This run uses the ASAP7 PDK with modified .lib files. The gates' delay, capacitance and power values were changed, so the results differ from those of the original ASAP7. The other PDK files (.lef, .gds, wire RC) are unchanged.

### src/rtl/posit_encoder_pipe_8bit_if.sv
// posit_encoder_pipe_8bit_if: valid/ready handshake bundle between the posit encoder and its neighbours
interface posit_encoder_pipe_8bit_if;
  logic in_valid;
  logic in_ready;
  logic [13:0] in_eposit;
  logic out_valid;
  logic out_ready;
  logic [7:0] out_posit;
  logic out_inexact;
  modport master (
    output in_valid, in_eposit, out_ready,
    input in_ready, out_valid, out_posit, out_inexact
  );
  modport slave (
    input in_valid, in_eposit, out_ready,
    output in_ready, out_valid, out_posit, out_inexact
  );
endinterface

### src/rtl/posit_encoder_pipe_8bit.sv
// posit_encoder_pipe_8bit: two-stage encoder from extended posit to 8-bit es=0 posit with RNE and saturation
module posit_encoder_pipe_8bit (
  input  logic clk,
  input  logic rst_n,
  posit_encoder_pipe_8bit_if.slave bus,
  input  logic cnt_clr,
  output logic [7:0] inexact_cnt
);
  logic s1_valid, s2_valid, s1_adv, s2_adv;
  logic s1_spec, spec;
  logic [9:0] s1_body, body;
  logic [3:0] e, r;
  logic kpos, rb, sgn, st1;
  logic [22:0] t;
  logic [7:0] u;
  logic [7:0] kept, res;
  logic [8:0] sum;
  logic rnd, st, clamp, inexact;
  assign s2_adv = ~s2_valid | bus.out_ready;
  assign s1_adv = s2_adv | ~s1_valid;
  assign bus.in_ready = s1_adv;
  assign bus.out_valid = s2_valid;
  // Regime run of length r sits above a terminator at t[7]; shifting by r aligns
  // the first seven bits after the sign, the round bit at u[0], and the rest as sticky.
  always_comb begin
    e = bus.in_eposit[10:7];
    sgn = bus.in_eposit[11];
    kpos = e >= 4'd7;
    r = kpos ? e - 4'd6 : 4'd7 - e;
    rb = kpos ^ sgn;
    t = {{15{rb}}, ~rb, bus.in_eposit[6:0]};
    u = 8'(t >> r);
    st1 = |(t & ~(23'h7fffff << r));
    spec = bus.in_eposit[13] | bus.in_eposit[12];
    body = bus.in_eposit[13] ? 10'h200 : bus.in_eposit[12] ? 10'h000 : {sgn, u, st1};
  end
  always_comb begin
    kept = s1_body[9:2];
    rnd = s1_body[1];
    st = s1_body[0];
    sum = {1'b0, kept} + {8'd0, rnd & (st | kept[0])};
    res = s1_spec ? kept
        : ~kept[7] ? (sum[7] ? 8'h7f : sum[7:0] == 8'h00 ? 8'h01 : sum[7:0])
        : (sum[8] ? 8'hff : sum[7:0] == 8'h80 ? 8'h81 : sum[7:0]);
    clamp = res != sum[7:0];
    inexact = ~s1_spec & (rnd | st | clamp);
  end
  always_ff @(posedge clk or negedge rst_n)
    if (!rst_n) begin
      s1_valid <= 1'b0;
      s1_body <= '0;
      s1_spec <= 1'b0;
      s2_valid <= 1'b0;
      bus.out_posit <= '0;
      bus.out_inexact <= 1'b0;
    end else begin
      if (s1_adv) s1_valid <= bus.in_valid;
      if (s1_adv && bus.in_valid) begin
        s1_body <= body;
        s1_spec <= spec;
      end
      if (s2_adv) s2_valid <= s1_valid;
      if (s2_adv && s1_valid) begin
        bus.out_posit <= res;
        bus.out_inexact <= inexact;
      end
    end
  always_ff @(posedge clk or negedge rst_n)
    if (!rst_n) inexact_cnt <= '0;
    else if (cnt_clr) inexact_cnt <= '0;
    else if (s2_valid && bus.out_ready && bus.out_inexact && !(&inexact_cnt)) inexact_cnt <= inexact_cnt + 8'd1;
endmodule

### src/flat_wrapper.sv
// flat-port wrapper written by rule: the top's interface ports become plain ports
module posit_encoder_pipe_8bit_flat 
  (clk, rst_n, cnt_clr, inexact_cnt, bus_in_valid, bus_in_eposit, bus_out_ready, bus_in_ready, bus_out_valid, bus_out_posit, bus_out_inexact);
  posit_encoder_pipe_8bit_if bus_i ();
  input  logic clk;
  input  logic rst_n;
  input  logic cnt_clr;
  output logic [7:0] inexact_cnt;
  input wire logic [$bits(bus_i.in_valid)-1:0] bus_in_valid;
  input wire logic [$bits(bus_i.in_eposit)-1:0] bus_in_eposit;
  input wire logic [$bits(bus_i.out_ready)-1:0] bus_out_ready;
  output wire logic [$bits(bus_i.in_ready)-1:0] bus_in_ready;
  output wire logic [$bits(bus_i.out_valid)-1:0] bus_out_valid;
  output wire logic [$bits(bus_i.out_posit)-1:0] bus_out_posit;
  output wire logic [$bits(bus_i.out_inexact)-1:0] bus_out_inexact;
  assign bus_i.in_valid = bus_in_valid;
  assign bus_i.in_eposit = bus_in_eposit;
  assign bus_i.out_ready = bus_out_ready;
  assign bus_in_ready = bus_i.in_ready;
  assign bus_out_valid = bus_i.out_valid;
  assign bus_out_posit = bus_i.out_posit;
  assign bus_out_inexact = bus_i.out_inexact;
  posit_encoder_pipe_8bit u_core (.clk(clk), .rst_n(rst_n), .bus(bus_i), .cnt_clr(cnt_clr), .inexact_cnt(inexact_cnt));
endmodule
### config.mk
export PLATFORM = asap7
export DESIGN_NAME = posit_encoder_pipe_8bit_flat
export DESIGN_NICKNAME = d
export VERILOG_FILES = /design/src/rtl/posit_encoder_pipe_8bit_if.sv /design/src/rtl/posit_encoder_pipe_8bit.sv /design/src/flat_wrapper.sv
export SDC_FILE = /design/constraint.sdc
export NUM_CORES = 1
export LEC_CHECK = 0
export ABC_CLOCK_PERIOD_IN_PS = 362
export BUFFER_PORTS_ARGS = -buffer_cell BUFx2_ASAP7_75t_R
export CAP_MARGIN = 20
export CORE_UTILIZATION = 60
export CORNER = TC
export CTS_CLUSTER_DIAMETER = 50
export CTS_CLUSTER_SIZE = 24
export DETAILED_ROUTE_END_ITERATION = 8
export PLACE_DENSITY = 0.88
export SLEW_MARGIN = 15
export SYNTH_ARGS = -nofsm -noshare
export SYNTH_HDL_FRONTEND = slang
export SYNTH_SLANG_ARGS = --single-unit
export TC_NLDM_LIB_FILES = /design/modified/asap7sc7p5t_AO_RVT_TT_nldm_211120.lib /design/modified/asap7sc7p5t_INVBUF_RVT_TT_nldm_220122.lib /design/modified/asap7sc7p5t_OA_RVT_TT_nldm_211120.lib /design/modified/asap7sc7p5t_SIMPLE_RVT_TT_nldm_211120.lib /design/modified/asap7sc7p5t_SEQ_RVT_TT_nldm_220123.lib
### constraint.sdc
# times in ps, capacitances in fF
create_clock -name clk -period 362 [get_ports clk]
set_input_delay 18.1 -clock clk [delete_from_list [all_inputs] [get_ports clk]]
set_output_delay 18.1 -clock clk [all_outputs]
set_load 2 [all_outputs]
### asap7_excerpts/config.mk
# Excerpt of asap7/config.mk
# The design's config.mk overrides what is set with ?=.
export DONT_USE_CELLS          = *x1p*_ASAP7* *xp*_ASAP7*
export DONT_USE_CELLS          += SDF* ICG*
export MIN_ROUTING_LAYER       ?= M2
export MIN_CLK_ROUTING_LAYER   ?= M4
export MAX_ROUTING_LAYER       ?= M7
### asap7_excerpts/tech.lef
# Excerpt of asap7/lef/asap7_tech_1x_201209.lef
LAYER M1
  TYPE ROUTING ;
  DIRECTION VERTICAL ;
  PITCH 0.036 ;
  WIDTH 0.018 ;
END M1
LAYER M2
  TYPE ROUTING ;
  DIRECTION HORIZONTAL ;
  WIDTH 0.018 ;
  PITCH 0.045 0.036 ;
END M2
LAYER M3
  TYPE ROUTING ;
  DIRECTION VERTICAL ;
  PITCH 0.036 ;
  WIDTH 0.018 ;
END M3
LAYER M4
  TYPE ROUTING ;
  DIRECTION HORIZONTAL ;
  PITCH 0.048 ;
  WIDTH 0.024 ;
END M4
LAYER M5
  TYPE ROUTING ;
  DIRECTION VERTICAL ;
  PITCH 0.048 ;
  WIDTH 0.024 ;
END M5
LAYER M6
  TYPE ROUTING ;
  DIRECTION HORIZONTAL ;
  PITCH 0.064 ;
  WIDTH 0.032 ;
END M6
LAYER M7
  TYPE ROUTING ;
  DIRECTION VERTICAL ;
  PITCH 0.064 ;
  WIDTH 0.032 ;
  TYPE ROUTING ;
  DIRECTION VERTICAL ;
END M7
# Excerpt of asap7/lef/asap7sc7p5t_28_R_1x_220121a.lef
SITE asap7sc7p5t
  CLASS CORE ;
  SIZE 0.054 BY 0.270 ;
END asap7sc7p5t
### asap7_excerpts/setRC.tcl
# Excerpt of asap7/setRC.tcl
# Resistance in kohm and capacitance in fF, per um of wire. Final timing uses extracted values instead.
set_layer_rc -layer M2 -resistance 4.62311E-02 -capacitance 1.84542E-01
set_layer_rc -layer M3 -resistance 3.63251E-02 -capacitance 1.53955E-01
set_layer_rc -layer M4 -resistance 2.03083E-02 -capacitance 1.89434E-01
set_layer_rc -layer M5 -resistance 1.93005E-02 -capacitance 1.71593E-01
set_layer_rc -layer M6 -resistance 1.18619E-02 -capacitance 1.76146E-01
set_layer_rc -layer M7 -resistance 1.25311E-02 -capacitance 1.47030E-01
set_wire_rc -signal -resistance 3.23151E-02 -capacitance 1.73323E-01
set_wire_rc -clock -resistance 5.13971E-02 -capacitance 1.44549E-01
### asap7_excerpts/modified/cells.lib
/* Modified .lib (not the original ASAP7 values) */
/* Excerpt of the modified library that the flow read. It holds, for a selection of cell families,
   the type with the most total area after synthesis of run 1. Some cells of the worst setup path
   after layout of run 1 are included. Delay tables are given for some arcs of that path, cut to the
   rows and columns near its slews and loads. Where several tables fit an arc's edges, the slowest
   sets its delay; tables that set no delay on this path are left out. Further tables are examples,
   with their first few index points only. All files have the units and conditions of the first.
   Other cells, attributes and tables are omitted. */
/* /design/modified/asap7sc7p5t_AO_RVT_TT_nldm_211120.lib (modified) */
library (asap7sc7p5t_AO_RVT_TT_nldm_211120) {
  delay_model : table_lookup;
  capacitive_load_unit (1,ff);
  leakage_power_unit : "1pW";
  time_unit : "1ps";
  voltage_unit : "1V";
  input_threshold_pct_fall : 50;
  input_threshold_pct_rise : 50;
  nom_voltage : 0.7;
  output_threshold_pct_fall : 50;
  output_threshold_pct_rise : 50;
  slew_lower_threshold_pct_fall : 10;
  slew_lower_threshold_pct_rise : 10;
  slew_upper_threshold_pct_fall : 90;
  slew_upper_threshold_pct_rise : 90;
  lu_table_template (delay_template_7x7_x1) {
    variable_1 : input_net_transition;
    variable_2 : total_output_net_capacitance;
  }
  power_lut_template (power_template_7x7_x1) {
    variable_1 : input_transition_time;
    variable_2 : total_output_net_capacitance;
  }
  cell (AO21x1_ASAP7_75t_R) {
    area : 0.08748;
    leakage_power () {
      value : 166.226;
    }
    pin (Y) {
      direction : output;
      function : "(A1 * A2) + (B)";
      internal_power () {
        related_pin : "B";
        when : "(!A1 * !A2)";
        rise_power (power_template_7x7_x1) {
          index_1 ("5, 10");
          index_2 ("0.72, 1.44");
          values ( \
            "0.0808576, 0.0841008", \
            "0.0775296, 0.0805896" \
          );
        }
      }
    }
    pin (A1) {
      direction : input;
      capacitance : 0.528224;
    }
    pin (A2) {
      direction : input;
      capacitance : 0.541519;
    }
    pin (B) {
      direction : input;
      capacitance : 0.5422;
    }
  }
  cell (AO21x2_ASAP7_75t_R) {
    area : 0.10206;
    pin (Y) {
      direction : output;
      function : "(A1 * A2) + (B)";
      timing () {
        related_pin : "B";
        timing_sense : positive_unate;
        timing_type : combinational;
        when : "(!A1 * A2)";
        cell_fall (delay_template_7x7_x1) {
          index_1 ("10, 20");
          index_2 ("1.44, 2.88");
          values ( \
            "18.9069, 21.3798", \
            "20.7245, 23.2144" \
          );
        }
      }
    }
    pin (A1) {
      direction : input;
      capacitance : 0.528522;
    }
    pin (A2) {
      direction : input;
      capacitance : 0.54321;
    }
    pin (B) {
      direction : input;
      capacitance : 0.543824;
    }
  }
}
/* /design/modified/asap7sc7p5t_INVBUF_RVT_TT_nldm_220122.lib (modified) */
library (asap7sc7p5t_INVBUF_RVT_TT_nldm_211120) {
  lu_table_template (delay_template_7x7_x1) {
    variable_1 : input_net_transition;
    variable_2 : total_output_net_capacitance;
  }
  cell (BUFx2_ASAP7_75t_R) {
    area : 0.0729;
    leakage_power () {
      value : 212.825;
    }
    pin (Y) {
      direction : output;
      function : "A";
      timing () {
        related_pin : "A";
        timing_sense : positive_unate;
        timing_type : combinational;
        cell_rise (delay_template_7x7_x1) {
          index_1 ("5, 10, 20");
          index_2 ("1.44, 2.88, 5.76");
          values ( \
            "13.1971, 15.7809, 20.437", \
            "14.5824, 17.1119, 21.8533", \
            "17.0999, 19.6466, 24.282" \
          );
        }
      }
    }
    pin (A) {
      direction : input;
      capacitance : 0.384681;
    }
  }
  cell (INVx1_ASAP7_75t_R) {
    area : 0.04374;
    leakage_power () {
      value : 51.1588;
    }
    pin (Y) {
      direction : output;
      function : "!A";
      timing () {
        related_pin : "A";
        timing_sense : negative_unate;
        timing_type : combinational;
        cell_rise (delay_template_7x7_x1) {
          index_1 ("5, 10, 20");
          index_2 ("0.72, 1.44");
          values ( \
            "4.42058, 6.2984", \
            "5.56759, 7.43418", \
            "7.41965, 9.7719" \
          );
        }
      }
    }
    pin (A) {
      direction : input;
      capacitance : 0.471145;
    }
  }
}
/* /design/modified/asap7sc7p5t_OA_RVT_TT_nldm_211120.lib (modified) */
library (asap7sc7p5t_OA_RVT_TT_nldm_211120) {
  lu_table_template (delay_template_7x7_x1) {
    variable_1 : input_net_transition;
    variable_2 : total_output_net_capacitance;
  }
  power_lut_template (power_template_7x7_x1) {
    variable_1 : input_transition_time;
    variable_2 : total_output_net_capacitance;
  }
  cell (OA211x2_ASAP7_75t_R) {
    area : 0.11664;
    leakage_power () {
      value : 277.281;
    }
    pin (Y) {
      direction : output;
      function : "(A1 * B * C) + (A2 * B * C)";
      timing () {
        related_pin : "C";
        timing_sense : positive_unate;
        timing_type : combinational;
        when : "(A1 * A2 * B)";
        cell_fall (delay_template_7x7_x1) {
          index_1 ("10, 20, 40");
          index_2 ("1.44, 2.88, 5.76");
          values ( \
            "37.102, 41.0173, 47.1998", \
            "40.4198, 44.331, 50.4848", \
            "47.783, 51.6884, 57.8799" \
          );
        }
      }
      internal_power () {
        related_pin : "C";
        when : "(!A1 * A2 * B)";
        rise_power (power_template_7x7_x1) {
          index_1 ("5, 10, 20");
          index_2 ("1.44, 2.88, 5.76");
          values ( \
            "0.0985235, 0.10176, 0.105895", \
            "0.0974916, 0.100801, 0.10522", \
            "0.0967567, 0.099812, 0.103965" \
          );
        }
      }
    }
    pin (A1) {
      direction : input;
      capacitance : 0.468568;
    }
    pin (A2) {
      direction : input;
      capacitance : 0.496232;
    }
    pin (B) {
      direction : input;
      capacitance : 0.37806;
    }
    pin (C) {
      direction : input;
      capacitance : 0.388276;
    }
  }
}
/* /design/modified/asap7sc7p5t_SIMPLE_RVT_TT_nldm_211120.lib (modified) */
library (asap7sc7p5t_SIMPLE_RVT_TT_nldm_211120) {
  lu_table_template (delay_template_7x7_x1) {
    variable_1 : input_net_transition;
    variable_2 : total_output_net_capacitance;
  }
  cell (AND3x1_ASAP7_75t_R) {
    area : 0.08748;
    leakage_power () {
      value : 99.7524;
    }
    pin (Y) {
      direction : output;
      function : "(A * B * C)";
      timing () {
        related_pin : "C";
        timing_sense : positive_unate;
        timing_type : combinational;
        cell_fall (delay_template_7x7_x1) {
          index_1 ("10, 20");
          index_2 ("2.88, 5.76, 11.52");
          values ( \
            "23.445, 32.4286, 50.183", \
            "26.7092, 35.7162, 53.5258" \
          );
        }
      }
    }
    pin (A) {
      direction : input;
      capacitance : 0.465906;
    }
    pin (B) {
      direction : input;
      capacitance : 0.436882;
    }
    pin (C) {
      direction : input;
      capacitance : 0.436309;
    }
  }
  cell (NAND2x1_ASAP7_75t_R) {
    area : 0.08748;
    leakage_power () {
      value : 124.993;
    }
    pin (Y) {
      direction : output;
      function : "(!A) + (!B)";
      timing () {
        related_pin : "A";
        timing_sense : negative_unate;
        timing_type : combinational;
        cell_rise (delay_template_7x7_x1) {
          index_1 ("5, 10, 20");
          index_2 ("0.72, 1.44, 2.88");
          values ( \
            "7.99037, 10.2728, 14.7246", \
            "9.31123, 11.6686, 16.1055", \
            "12.128, 14.441, 18.9328" \
          );
        }
      }
    }
    pin (A) {
      direction : input;
      capacitance : 0.772343;
    }
    pin (B) {
      direction : input;
      capacitance : 0.772458;
    }
  }
  cell (NOR2x1_ASAP7_75t_R) {
    area : 0.08748;
    leakage_power () {
      value : 97.6547;
    }
    pin (Y) {
      direction : output;
      function : "(!A * !B)";
      timing () {
        related_pin : "A";
        timing_sense : negative_unate;
        timing_type : combinational;
        cell_rise (delay_template_7x7_x1) {
          index_1 ("5, 10, 20");
          index_2 ("0.72, 1.44");
          values ( \
            "9.11622, 11.872", \
            "10.5931, 13.3707", \
            "12.938, 16.0287" \
          );
        }
      }
    }
    pin (A) {
      direction : input;
      capacitance : 0.831129;
    }
    pin (B) {
      direction : input;
      capacitance : 0.844259;
    }
  }
  cell (OR3x1_ASAP7_75t_R) {
    area : 0.08748;
    leakage_power () {
      value : 185.719;
    }
    pin (Y) {
      direction : output;
      function : "(A) + (B) + (C)";
      timing () {
        related_pin : "B";
        timing_sense : positive_unate;
        timing_type : combinational;
        cell_fall (delay_template_7x7_x1) {
          index_1 ("20, 40, 80");
          index_2 ("2.88, 5.76");
          values ( \
            "27.5316, 34.5318", \
            "30.641, 37.664", \
            "35.4964, 42.7273" \
          );
        }
      }
    }
    pin (A) {
      direction : input;
      capacitance : 0.461377;
    }
    pin (B) {
      direction : input;
      capacitance : 0.431388;
    }
    pin (C) {
      direction : input;
      capacitance : 0.431611;
    }
  }
  cell (TIEHIx1_ASAP7_75t_R) {
    area : 0.04374;
    leakage_power () {
      value : 1.09604;
    }
    pin (H) {
      direction : output;
      function : "1";
    }
  }
  cell (XNOR2x2_ASAP7_75t_R) {
    area : 0.16038;
    leakage_power () {
      value : 385.555;
    }
    pin (Y) {
      direction : output;
      function : "(A * B) + (!A * !B)";
      timing () {
        related_pin : "A";
        timing_sense : positive_unate;
        timing_type : combinational;
        when : "B";
        cell_rise (delay_template_7x7_x1) {
          index_1 ("5, 10, 20");
          index_2 ("1.44, 2.88, 5.76");
          values ( \
            "20.5566, 24.0258, 29.9835", \
            "21.6404, 25.1092, 31.0681", \
            "23.7508, 27.2081, 33.1448" \
          );
        }
      }
    }
    pin (A) {
      direction : input;
      capacitance : 0.894843;
    }
    pin (B) {
      direction : input;
      capacitance : 0.86512;
    }
  }
}
/* /design/modified/asap7sc7p5t_SEQ_RVT_TT_nldm_220123.lib (modified) */
library (asap7sc7p5t_SEQ_RVT_TT_nldm_220123) {
  lu_table_template (delay_template_7x7) {
    variable_1 : input_net_transition;
    variable_2 : total_output_net_capacitance;
  }
  power_lut_template (passive_power_template_7x1) {
    variable_1 : input_transition_time;
  }
  cell (DFFASRHQNx1_ASAP7_75t_R) {
    area : 0.37908;
    leakage_power () {
      value : 502.086;
    }
    pin (QN) {
      direction : output;
      function : "IQN";
      timing () {
        related_pin : "CLK";
        timing_sense : non_unate;
        timing_type : rising_edge;
        cell_fall (delay_template_7x7) {
          index_1 ("20, 40");
          index_2 ("1.44, 2.88, 5.76, 11.52");
          values ( \
            "44.2518, 50.6143, 60.0164, 75.1513", \
            "48.2173, 54.5817, 63.9866, 79.1322" \
          );
        }
      }
    }
    pin (CLK) {
      direction : input;
      capacitance : 0.481415;
      internal_power () {
        when : "(!D * !RESETN * !SETN * !QN)";
        rise_power (passive_power_template_7x1) {
          index_1 ("5, 10, 20");
          values ( \
            "0.154868, 0.153183, 0.150352" \
          );
        }
      }
    }
    pin (D) {
      direction : input;
      capacitance : 0.584146;
    }
    pin (RESETN) {
      direction : input;
      capacitance : 0.769382;
    }
    pin (SETN) {
      direction : input;
      capacitance : 1.12263;
    }
    ff (IQN,IQNN) {
      clear : "!SETN";
      clocked_on : "CLK";
      next_state : "!D";
      preset : "!RESETN";
    }
  }
}
# results with the modified .lib
# After elaboration in Yosys (flattened, before gate mapping)
# Index checks and enable logic that the tools add are counted.
# W data, S select, Z words.
word_totals:
  in_bits: 19
  register_bits: 30
  out_inout_bits: 19
  elab_cells: 52
classes:
  add_sub_neg: 4
  bitwise_logic: 15
  shift: 2
  n_lt_le_gt_ge: 1
  n_eq_ne: 2
  n_reduce_logical: 10
  n_mux: 11
op_table:
  columns: ["operator", "count"]
  rows:
  - ["$mux W8", 7]
  - ["$and A23 B23 Y23", 1]
  - ["$not A23 Y23", 1]
  - ["$reduce_or A23 Y1", 1]
  - ["$shl A23 B4 Y23 const A", 1]
  - ["$shr A23 B4 Y8", 1]
  - ["$mux W10", 2]
  - ["$add A8 B1 Y9", 1]
  - ["$add A8 B1 Y8 const B", 1]
  - ["$eq A8 B8 Y1 const B", 1]
  - ["$logic_not A8 Y1", 1]
  - ["$ne A8 B8 Y1", 1]
  - ["$reduce_and A8 Y1", 1]
  - ["$mux W7", 1]
  - ["$or A1 B1 Y1", 6]
  - ["$logic_and A1 B1 Y1", 5]
  - ["$ge A4 B3 Y1 const B", 1]
  - ["$mux W4", 1]
  - ["$not A1 Y1", 4]
  - ["$sub A3 B4 Y4 const A", 1]
  - ["$sub A4 B3 Y4 const B", 1]
  - ["$and A1 B1 Y1", 2]
  - ["$reduce_bool A2 Y1", 1]
  - ["$logic_not A1 Y1", 1]
  - ["$xor A1 B1 Y1", 1]

# Logic depth before layout (Yosys ltp)
# Gate-level depths: netlist of run 1.
depth:
  depth_word: 11
  mapped_depth: 9

# Worst setup path before layout of run 1
# OpenSTA, ideal clock, no wires.
synth_path:
  path_type: "reg2reg"
  startpoint: "register u_core.s2_valid, in the netlist u_core.bus.out_valid"
  endpoint: "register u_core.s1_body[3]"
  t_arrival_ps: 197.2
  path_stages_with_launch: 10
  setup_slack_ps: 159.8
  setup_time_ps: 5.0
  required_time_ps: 357.0
  path_buffers: 4
  path_cell_list: "DFFASRHQNx1 -> BUFx2 -> OR3x1 -> BUFx3 -> AND2x2 -> AND3x1 -> BUFx6f -> AO21x1 -> OA211x2 -> BUFx6f"
synth_between:
  elab_chain_cells: 4
synth_rtl:
  columns: ["element", "line", "source"]
  rows:
  - ["start: declaration", "posit_encoder_pipe_8bit.sv:9", "logic s1_valid, s2_valid, s1_adv, s2_adv;"]
  - ["start signal: assignment", "posit_encoder_pipe_8bit.sv:62", "if (s2_adv) s2_valid <= s1_valid;"]
  - ["$not A1 Y1", "posit_encoder_pipe_8bit.sv:19", "assign s2_adv = ~s2_valid | bus.out_ready;"]
  - ["$or A1 B1 Y1", "posit_encoder_pipe_8bit.sv:19", null]
  - ["$or A1 B1 Y1", "posit_encoder_pipe_8bit.sv:20", "assign s1_adv = s2_adv | ~s1_valid;"]
  - ["via bus_in_ready", "flat_wrapper.sv:12", "output wire logic [$bits(bus_i.in_ready)-1:0] bus_in_ready;"]
  - ["$logic_and A1 B1 Y1", "posit_encoder_pipe_8bit.sv:58", "if (s1_adv && bus.in_valid) begin"]
  - ["end signal: assignment", "posit_encoder_pipe_8bit.sv:59", "s1_body <= body;"]
  - ["end: declaration", "posit_encoder_pipe_8bit.sv:11", "logic [9:0] s1_body, body;"]
# The timed path passes the listed nets, and every way through them passes these cells.
# A chain may end at the register's enable or synchronous reset.

# Worst setup path in the final report of run 1
layout_path:
  startpoint: "register u_core.s2_valid, in the netlist u_core.bus.out_valid"
  endpoint: "register u_core.s1_body[4]"
layout_between:
  elab_chain_cells: 4
layout_rtl:
  columns: ["element", "line"]
  rows:
  - ["$not A1 Y1", "posit_encoder_pipe_8bit.sv:19"]
  - ["$or A1 B1 Y1", "posit_encoder_pipe_8bit.sv:19"]
  - ["$or A1 B1 Y1", "posit_encoder_pipe_8bit.sv:20"]
  - ["$logic_and A1 B1 Y1", "posit_encoder_pipe_8bit.sv:58"]
# Every way passes these cells.

# The excerpt's cells in the synthesized netlist of run 1
synth_cells_by_type:
  columns: ["lib_cell", "count", "area_um2"]
  rows:
  - ["DFFASRHQNx1", 30, 11.372]
  - ["AO21x1", 34, 2.974]
  - ["OA211x2", 14, 1.633]
  - ["INVx1", 37, 1.618]
  - ["OR3x1", 17, 1.487]
  - ["AND3x1", 13, 1.137]
  - ["NAND2x1", 13, 1.137]
  - ["NOR2x1", 11, 0.962]
  - ["BUFx2", 11, 0.802]
  - ["XNOR2x2", 3, 0.481]
  - ["AO21x2", 1, 0.102]
  - ["TIEHIx1", 1, 0.044]
  - ["types not in the excerpt (27)", 86, 10.031]
  - ["all cells", 271, 33.782]

# Slew, load and delay along the final worst setup path of run 1
# With extracted wires. A load is pins plus wire; the timer also models wire resistance, so a delay can differ from the table's value at that load.
layout_path_start:
  path_type: "reg2reg"
  launch_clock_arrival_ps: 34.6
layout_path_arcs:
  columns: ["lib_cell", "arc", "edge_in_out", "input_wire_delay_ps", "input_transition_ps", "output_load_fF", "arc_delay_ps"]
  rows:
  - ["DFFASRHQNx1", "CLK -> QN", "rise -> fall", 0.0, 21.2, 3.85, 53.8]
  - ["OR3x1", "B -> Y", "fall -> fall", 0.4, 32.4, 2.88, 29.2]
  - ["AND2x2", "B -> Y", "fall -> fall", 0.5, 18.7, 1.95, 23.7]
  - ["AND3x1", "C -> Y", "fall -> fall", 0.2, 11.3, 5.21, 30.8]
  - ["OA211x2", "C -> Y", "fall -> fall", 0.5, 38.2, 0.65, 44.9]
  - ["AO21x2", "B -> Y", "fall -> fall", 0.0, 12.2, 0.61, 17.9]
layout_path_end:
  t_arrival_ps: 236.6
  required_time_ps: 392.8
  setup_slack_ps: 156.2

# results with the modified .lib
==> results of run 1 <==
power by group:
group | total [mW] | internal, mW | leakage (nW) | switching (mW)
sequential | 0.0533 | 0.0460 | 8.16 | 0.00726
clock | 0.0444 | 0.0145 | 0.583 | 0.0299
combinational | 0.0686 | 0.0292 | 31.3 | 0.0394
total | 0.166 | 0.0897 | 40.0 | 0.0765
layout make-up:
cell class	count	area [µm²]	area share
Clock buffer	5	0.365	0.00961
Clock inverter	2	0.0875	0.00231
Inverter	39	1.74	0.0457
Multi-Input combinational cell	180	18.5	0.488
Sequential cell	30	11.4	0.300
Tap cell	54	1.57	0.0415
Tie cell	30	1.31	0.0346
Timing Repair Buffer	41	2.99	0.0788
worst min path at each step:
stage / slack, ps / cells past startpoint / startpoint / endpoint
2_1_floorplan: 3 / 0 / rst_n / u_core.bus.out_inexact$_DFFE_PN0P_
3_3_place_gp: 28 / 2 / cnt_clr / u_core.inexact_cnt[7]$_DFFE_PN0P_
3_5_place_dp: 28 / 2 / cnt_clr / u_core.inexact_cnt[7]$_DFFE_PN0P_
4_1_cts: 3 / 1 / rst_n / u_core.inexact_cnt[5]$_DFFE_PN0P_
5_1_grt: 2 / 1 / rst_n / u_core.inexact_cnt[7]$_DFFE_PN0P_
6_report: 0.9 / 1 / rst_n / u_core.inexact_cnt[7]$_DFFE_PN0P_
state kept, by name, summed over array words and instances, names as in the netlist:
register and flops:
u_core.bus.out_posit 8, u_core.s1_body 10, u_core.inexact_cnt 8, u_core.bus.out_valid 1, u_core.s1_valid 1, u_core.s1_spec 1, u_core.bus.out_inexact 1
layout by cell type, fill, tap and decap left out, drive strengths merged, types with 2 or more instances in the layout:
cell type	instances
AND2	12
INV	41
AO32	4
OA211	14
OR2	9
AOI21	3
XOR2	2
OAI21	5
AO22	4
AND4	2
AND3	13
OR3	17
TIEHI	30
OR4	7
XNOR2	3
AO221	7
NAND2	13
BUF	46
NOR2	11
DFFASRHQN	30
OAI22	3
AO21	35
OA21	9
cells by family (layout without fill, tap and decap cells):
family,Yosys count,in the layout,share of synthesized area
compound gates,89,89,0.293
xor+xnor,5,5,0.0237
buf+inv,60,87,0.114
flops,30,30,0.337
other cells,1,30,0.00129
simple gates,86,86,0.231
what timing repair did:
action                     in CTS  in global routing
hold buffers                    4                  0
setup endpoints to repair       0                  0
setup buffers                   0                  0
hold endpoints to repair        3                  0
metal layers:
| metal | wire length [µm] | track usage | vias to the layer above |
|---|---|---|---|
| M7 | 0 | 0 | - |
| M6 | 0 | 0 | 0 |
| M5 | 22 | 0.0283 | 0 |
| M4 | 66 | 0.0202 | 21 |
| M3 | 310 | 0.185 | 183 |
| M2 | 208 | 0.169 | 1386 |
| M1 | - | - | 1023 |
worst max-delay path, stage by stage (launching register included):
cell	delay [ps]
DFFASRHQNx1	54
OR3x1	29
AND2x2	24
AND3x1	31
OA211x2	45
AO21x2	18
==> results.txt, run 1 <==
Status: finished, final reports clean
Port buffer count: 37
Utilization after layout: 0.698
Clk buf depth: 2
WHS: 0.946 ps
Design Power: 0.166 mW
Die height: 9.50 µm
Design Area, Final: 37.9 µm²
Setup WS pre-CTS: 133 ps
Flop2flop setup slack: 156 ps
Cts bufs inserted: 5
Area share of the largest cell type after synthesis: 0.337
Data arrival time of the worst path: 237 ps
Nets: 346
Hpwl dp: 489 µm
GP Congestion: 0.543
Critical path class: flip-flop to flip-flop
Post-CTS Resized: 0
FFs w/ async S/R, synth: 1.00
First-pass GRT wire length: 994 µm
Dpl cell area: 37.2 µm²
Synth Flop Type: DFFASRHQNx1
Clock slew at reported path FFs: 22 ps
Share of cells above drive strength 1: 0.315
Drt first-iter violations: 70
Cells after DPL: 370
Fin. Hold Viols: 0
Clock tree sinks: 30
Worst Skew: 2.78 ps
Die footprint: 90.3 µm²
Largest net degree at the start of global routing: 31
Fin crit share: 0.568
DRC Markers: 0
Ranking of synthesized cells by area: DFFASRHQNx1 (34%), AO21x1 (8.8%), OA211x2 (4.8%)
CP startpoint kind: flip-flop
Clock Latency Late Sink: 35 ps
RSZ-0062 raised after global routing: no
Critical path endpoint category: flip-flop
Core area: 54.3 µm²
Hold crit path type: primary input to asynchronous set/reset pin
Synth area leader: DFFASRHQNx1
Maximum vdd drop: 0.00138 V
Fmax: 4860 MHz
Post-synth top cells: INVx1 (37), AO21x1 (34), DFFASRHQNx1 (30)
Worst Path Required: 393 ps
Distinct cell type count of the synthesized netlist: 39
Post-synthesis register bit count: 30
R2r startpoint: u_core.bus.out_valid$_DFFE_PN0P_
Tightest Pin Transition: 98.3 ps
Crit path to: u_core.s1_body[4]$_DFFE_PN0P_
Worst setup margin: 156 ps
Vias: 2613
Rows: 27
Cell leakage power: 40.0 nW
Final setup violation count: 0
Setup_tns: 0 ps
Layout Cells excl Fill: 381
Synthesized area: 33.8 µm²
Period minus WS final: 206 ps
Sequential share of the synthesized area: 0.337
Fin. max-slew vios: 0
Reg2reg end: u_core.s1_body[4]$_DFFE_PN0P_
WL/cell: 1.59 µm
Die width: 9.50 µm
Relative slew slack: 0.693
PwrDens: 4380 nW/µm²
Filler instances: 302
Total gr overflow: 0
Yosys warns: 1
Post-DRT Antenna Nets: 0
Area Overhead vs Synth: 12.3%
CTS tree: done
Post-synthesis cell count: 271
Most frequent cell after synthesis: INVx1
Antenna cells: 0
Tot GR Track Use: 0.0834
Max_cap viols: 0
IO Pins: 38
DRT Pass-1 Iters: 3
R2R cell count: 5
H-tree Lvls: 2
Via/cell ratio: 6.86
Clk root buf: BUFx2
Final wirelength: 607 µm
Initial Utilization: 0.622
Syn avg cell area: 0.125 µm²
Vias in the first global route: 2366
Worst-path maximum fanout: 9
Critical path launch point: u_core.bus.out_valid$_DFFE_PN0P_
No activity file was read; power rests on OpenSTA's default activity.
==> inputs of run 2 (changes only) <==
--- a/config.mk
+++ b/config.mk
@@ -5,15 +5,16 @@
 export SDC_FILE = /design/constraint.sdc
 export NUM_CORES = 1
 export LEC_CHECK = 0
-export ABC_CLOCK_PERIOD_IN_PS = 362
+export ABC_AREA = 1
+export ABC_CLOCK_PERIOD_IN_PS = 177
 export BUFFER_PORTS_ARGS = -buffer_cell BUFx2_ASAP7_75t_R
 export CAP_MARGIN = 20
-export CORE_UTILIZATION = 60
+export CORE_UTILIZATION = 53
 export CORNER = TC
 export CTS_CLUSTER_DIAMETER = 50
 export CTS_CLUSTER_SIZE = 24
 export DETAILED_ROUTE_END_ITERATION = 8
-export PLACE_DENSITY = 0.88
+export PLACE_DENSITY = 0.83
 export SLEW_MARGIN = 15
 export SYNTH_ARGS = -nofsm -noshare
 export SYNTH_HDL_FRONTEND = slang
==> constraint.sdc (replaced) <==
# times in ps, capacitances in fF
create_clock -name clk -period 177 [get_ports clk]
set_input_delay 8.85 -clock clk [delete_from_list [all_inputs] [get_ports clk]]
set_output_delay 8.85 -clock clk [all_outputs]
set_load 2 [all_outputs]
# results with the modified .lib
==> run 2 against run 1 <==
Against the previous run: the flow now finishes with violations (negative setup slack); wire length grew 13%; worst hold slack worse by 0.74 ps; via count grew 5.3%; first-iteration DRC count fell by 41%; critical endpoint is now u_core.inexact_cnt[1]$_DFFE_PN0P_; largest power group unchanged; highest routed layer unchanged.
==> results.txt, run 2 <==
Critical path class: flip-flop to flip-flop
Synth Flop Type: DFFASRHQNx1
Share of cells above drive strength 1: 0.352
Post-DRT Antenna Nets: 0
Area share of the largest cell type after synthesis: 0.325
Relative slew slack: 0.668
First-pass GRT wire length: 1.13 mm
Port buffer count: 37
Synth area leader: DFFASRHQNx1
Worst Skew: 4.49 ps
Most frequent cells in the layout: INVx1 (60), BUFx2 (51), BUFx3 (38)
Post-synthesis register bit count: 30
Utilization after layout: 0.718
Layout Cells excl Fill: 464
Cell leakage power: 51.8 nW
Worst Path Required: 206 ps
Clock tree sinks: 30
Sequential share of the synthesized area: 0.325
Die height: 10.1 µm
Area Overhead vs Synth: 29.4%
Largest net degree at the start of global routing: 31
H-tree Lvls: 2
Most frequent cell after synthesis: INVx1
Drt first-iter violations: 41
Clock slew at reported path FFs: 25 ps
Max_cap viols: 0
Cells after DPL: 432
DRT Pass-1 Iters: 3
Maximum vdd drop: 0.00311 V
Post-synth top cells: INVx1 (63), AOI21x1 (32), NAND2x1 (31)
Hold crit path type: primary input to asynchronous set/reset pin
Die footprint: 102 µm²
Final wirelength: 685 µm
Period minus WS final: 184 ps
Nets: 424
Worst-path maximum fanout: 8
Clock Latency Late Sink: 39 ps
CP startpoint kind: flip-flop
Clk root buf: BUFx2
Fin crit share: 1.04
RSZ-0062 raised after global routing: yes
Distinct cell type count of the synthesized netlist: 35
Hpwl dp: 533 µm
Tightest Pin Transition: 106 ps
Tot GR Track Use: 0.0847
DRC Markers: 0
Final setup violation count: 7
Flop2flop setup slack: -7 ps
Worst setup margin: -7.27 ps
Core area: 63.0 µm²
Ranking of synthesized cells by area: DFFASRHQNx1 (33%), AOI21x1 (11%), INVx1 (7.9%)
Die width: 10.1 µm
GP Congestion: 0.586
Fin. max-slew vios: 0
Initial Utilization: 0.555
Synthesized area: 34.9 µm²
FFs w/ async S/R, synth: 1.00
Data arrival time of the worst path: 213 ps
Critical path endpoint category: flip-flop
Max FFs per register: 10
Total gr overflow: 0
WL/cell: 1.48 µm
Fmax: 5430 MHz
Most flops, register: u_core.s1_body
Vias in the first global route: 2668
IO Pins: 38
Clk buf depth: 2
CTS tree: done
Rows: 29
Cts bufs inserted: 5
Failing checks: negative setup slack
Yosys warns: 1
PwrDens: 10300 nW/µm²
Syn avg cell area: 0.120 µm²
Via/cell ratio: 5.93
Largest registers: u_core.s1_body (10), u_core.bus.out_posit (8), u_core.inexact_cnt (8)
Most common cell after layout, fill and taps aside: INVx1
Post-synthesis cell count: 291
Fin. Hold Viols: 0
Antenna cells: 0
Vias: 2751
Status: complete, but fails checks
[run 2: changes by cell type in the layout (fill, tap and decap cells not counted), sizes merged, moves of 18 or more]
cell | before | now
AO21 | 35 | 17
AOI21 | 3 | 32
BUF | 46 | 92
INV | 41 | 72
NAND2 | 13 | 35
NOR2 | 11 | 31
[run 2: cells by family after synthesis]
logic type | synth area share
xor+xnor | 0.00960
flops | 0.325
buf+inv | 0.119
compound gates | 0.274
simple gates | 0.271
other cells | 0.00125
[run 2: per-layer routing]
layer,vias to the layer above,track usage,wire length (µm)
M1,1109,-,-
M2,1492,0.166,215
M3,130,0.197,392
M4,20,0.0272,59
M5,0,0.0169,17
M6,0,0,0
M7,-,0,0
[run 2: layout make-up]
class	instances	area, µm²
Fill cell	303	17.8
Sequential cell	30	11.4
Tap cell	58	1.69
Inverter	69	3.28
Multi-Input combinational cell	182	19.8
Tie cell	30	1.31
Timing Repair Buffer	87	7.12
Clock inverter	3	0.292
Clock buffer	5	0.365
[run 2: what timing repair did]
action,4_1_cts,5_1_grt
setup buffers,7,8
gates resized for setup,1,8
endpoints found under the setup margin,4,12
pin swaps,2,11
hold endpoints to repair,37,0
gates cloned,0,0
hold buffers,9,0
[run 2: where the power goes]
group	leakage (nW)	total (mW)	switching (mW)	internal, mW
clock	0.890	0.112	0.0781	0.0338
sequential	8.14	0.121	0.0176	0.104
combinational	42.8	0.232	0.138	0.0941
[run 2: worst paths after layout]
check | start | to | cells past startpoint
max | u_core.inexact_cnt[1]$_DFFE_PN0P_ | u_core.inexact_cnt[1]$_DFFE_PN0P_ | 8
min | rst_n | u_core.inexact_cnt[0]$_DFFE_PN0P_ | 2
max reg2reg | u_core.inexact_cnt[1]$_DFFE_PN0P_ | u_core.inexact_cnt[1]$_DFFE_PN0P_ | 8
min reg2reg | u_core.bus.out_posit[1]$_DFFE_PN0P_ | u_core.bus.out_posit[1]$_DFFE_PN0P_ | 1
max in group asynchronous | rst_n | u_core.s1_body[2]$_DFFE_PN0P_ | 2
min in group clk | bus_in_eposit[13] | u_core.s1_body[8]$_DFFE_PN0P_ | 5
[run 2: critical path, cell delays in order, from the launching register on]
cell and delay, ps:
DFFASRHQNx1 50, NOR2x2 13, NAND2x1 8, OR3x1 21, OR4x1 26, NAND2x2 14
INVx4 10, AOI21x1 9, OA21x2 22
[run 2: metrics by stage]
stage | power [mW] | area [µm²] | TNS (ps) | hold slack [ps] | setup slack, ps
global route | 0.486 | 45.2 | -68.5 | 2.28 | -12.1
global placement | 0.339 | 42.1 | 0 | 29.3 | 4.29
detailed placement | 0.343 | 42.1 | -2.21 | 29.3 | -1.08
floorplan | 0.284 | 36.4 | -29.5 | -5.96 | -7.30
finish | 0.465 | 45.2 | -27.8 | 0.210 | -7.27
CTS | 0.458 | 44.1 | -6.39 | 1.87 | -2.29
==> inputs of run 3 (changes only) <==
--- a/config.mk
+++ b/config.mk
@@ -5,16 +5,17 @@
 export SDC_FILE = /design/constraint.sdc
 export NUM_CORES = 1
 export LEC_CHECK = 0
-export ABC_AREA = 1
 export ABC_CLOCK_PERIOD_IN_PS = 177
 export BUFFER_PORTS_ARGS = -buffer_cell BUFx2_ASAP7_75t_R
 export CAP_MARGIN = 20
-export CORE_UTILIZATION = 53
+export CORE_UTILIZATION = 52
 export CORNER = TC
 export CTS_CLUSTER_DIAMETER = 50
 export CTS_CLUSTER_SIZE = 24
 export DETAILED_ROUTE_END_ITERATION = 8
-export PLACE_DENSITY = 0.83
+export HOLD_SLACK_MARGIN = 15.0
+export PLACE_DENSITY = 0.82
+export SKIP_CTS_REPAIR_TIMING = 1
 export SLEW_MARGIN = 15
 export SYNTH_ARGS = -nofsm -noshare
 export SYNTH_HDL_FRONTEND = slang
# results with the modified .lib
==> run 3 against run 2 <==
Against the previous run: critical path type unchanged; critical endpoint is now u_core.inexact_cnt[4]$_DFFE_PN0P_; fmax increased by 1.6%; the run still ends with negative setup slack unresolved; cell count decreased by 4.3%; utilization decreased by 1.9 points; critical path depth decreased by 2; clock power decreased by 5%; largest power group unchanged; clock skew decreased by 0.068 ps; first-iteration DRC count increased by 20%; die area decreased by 1.2%; power decreased by 17%.
==> results.txt, run 3 (synthesis gave the netlist of run 1 again) <==
Pint: 0.212 mW
Clock Latency Late Sink: 38 ps
Clk buf depth: 2
Most common cell after layout, fill and taps aside: BUFx2
Status: complete, but fails checks
Tightest Pin Transition: 100 ps
Vias: 2845
Die footprint: 101 µm²
Register area: 11.4 µm²
Core area: 62.6 µm²
Via/cell ratio: 6.41
DRC Markers: 0
CP max stage delay: 47 ps
Cell Chain, Critical Path: BUFx6f > OR4x1 > OR3x1 > OR3x1 > NAND2x1 > AND3x1
Worst-path maximum fanout: 4
Sw Ratio: 0.453
Design Power: 0.387 mW
Clock Power Share: 0.273
Maximum vdd drop: 0.00257 V
Total gr overflow: 0
Critical path class: flip-flop to flip-flop
Gate power share: 0.460
Rows: 29
CP startpoint kind: flip-flop
Port buffer count: 37
PwrDens: 8850 nW/µm²
Nets: 404
Fin. max-slew vios: 0
Area of the multi-input gates: 18.7 µm²
Initial Utilization: 0.540
Worst Path Required: 205 ps
WL/cell: 1.59 µm
Cts bufs inserted: 5
Hpwl dp: 555 µm
Most frequent cells in the layout: BUFx2 (60), INVx1 (37), BUFx3 (36)
Relative slew slack: 0.687
Drt first-iter violations: 49
Fmax: 5510 MHz
Failing checks: negative setup slack
Data arrival time of the worst path: 209 ps
Tot GR Track Use: 0.0833
Flop pwr share: 0.267
Most flops, register: u_core.s1_body
Clk root buf: BUFx2
Vias in the first global route: 2565
Max_cap viols: 0
H-tree Lvls: 2
Clock tree sinks: 30
Hold crit path type: primary input to flip-flop
Most frequent CP cell: OR3x1
Final setup violation count: 4
Worst setup margin: -4.41 ps
Final wirelength: 704 µm
Post-DRT Antenna Nets: 0
Max FFs per register: 10
IO Pins: 38
Area Overhead vs Synth: 29.4%
Largest registers: u_core.s1_body (10), u_core.bus.out_posit (8), u_core.inexact_cnt (8)
First-pass GRT wire length: 1.09 mm
Period minus WS final: 181 ps
Share of cells above drive strength 1: 0.427
GP Congestion: 0.569
WHS: 17.2 ps
Clock slew at reported path FFs: 26 ps
Die width: 10.1 µm
Fin. Hold Viols: 0
Cell leakage power: 53.7 nW
Switch Pwr: 0.175 mW
CTS tree: done
Largest net degree at the start of global routing: 31
Setup WS pre-CTS: -1.93 ps
Filler instances: 310
DRT Pass-1 Iters: 4
Crit-path slowest cell: DFFASRHQNx1
Die height: 10.1 µm
Critical path endpoint category: flip-flop
Antenna cells: 0
Fin crit share: 1.02
Worst Skew: 4.42 ps
RSZ-0062 raised after global routing: yes
run 3: power by group through the flow:
stage	registers [mW]	clock network, mW	logic [mW]
6_report	0.103	0.106	0.178
5_1_grt	0.105	0.111	0.187
4_1_cts	0.104	0.105	0.170
3_5_place_dp	0.106	0	0.169
3_3_place_gp	0.105	0	0.167
2_1_floorplan	0.106	0	0.119
run 3: worst max-delay path, delay by kind of cell, from the launching register on:
| kind | cells | cell delay, ps |
|---|---|---|
| flops | 1 | 47 |
| simple gates | 5 | 107 |
| buf+inv | 1 | 17 |
run 3: through the flow:
| stage | setup TNS [ps] | cell area, µm² | std cells | util |
|---|---|---|---|---|
| after floorplan | -31.5 | 35.2 | 300 | - |
| after global placement | 0 | 41.5 | 416 | 0.663 |
| after detailed placement | -1.93 | 41.5 | 416 | 0.663 |
| after CTS | -9.93 | 42.1 | 424 | 0.673 |
| after global routing | -30.1 | 43.7 | 444 | 0.699 |
| final | -8.86 | 43.7 | 444 | 0.699 |
run 3: final cells by class:
type	instances	area share
repair buffers	99	0.190
clock inverters	3	0.00534
multi-input cells	180	0.427
well taps	58	0.0387
inverters	39	0.0397
clock buffers	5	0.00834
tie cells	30	0.0300
flip-flops and latches	30	0.260
run 3: worst paths after layout:
kind	start	endpoint	slack, ps	cells past startpoint
min in group asynchronous	rst_n	u_core.inexact_cnt[7]$_DFFE_PN0P_	24	4
max	u_core.bus.out_valid$_DFFE_PN0P_	u_core.inexact_cnt[4]$_DFFE_PN0P_	-4	6
min reg2reg	u_core.bus.out_posit[6]$_DFFE_PN0P_	u_core.bus.out_posit[6]$_DFFE_PN0P_	39	1
max in group asynchronous	rst_n	u_core.s1_body[8]$_DFFE_PN0P_	129	4
max reg2reg	u_core.bus.out_valid$_DFFE_PN0P_	u_core.inexact_cnt[4]$_DFFE_PN0P_	-4	6
min	bus_in_eposit[1]	u_core.s1_body[0]$_DFFE_PN0P_	17	4
run 3: metal layers:
metal | wire, µm | vias up | track usage
M1 | - | 1140 | -
M2 | 235 | 1503 | 0.171
M3 | 373 | 179 | 0.182
M4 | 71 | 23 | 0.0182
M5 | 23 | 0 | 0.0317
M6 | 0 | 0 | 0
M7 | 0 | - | 0
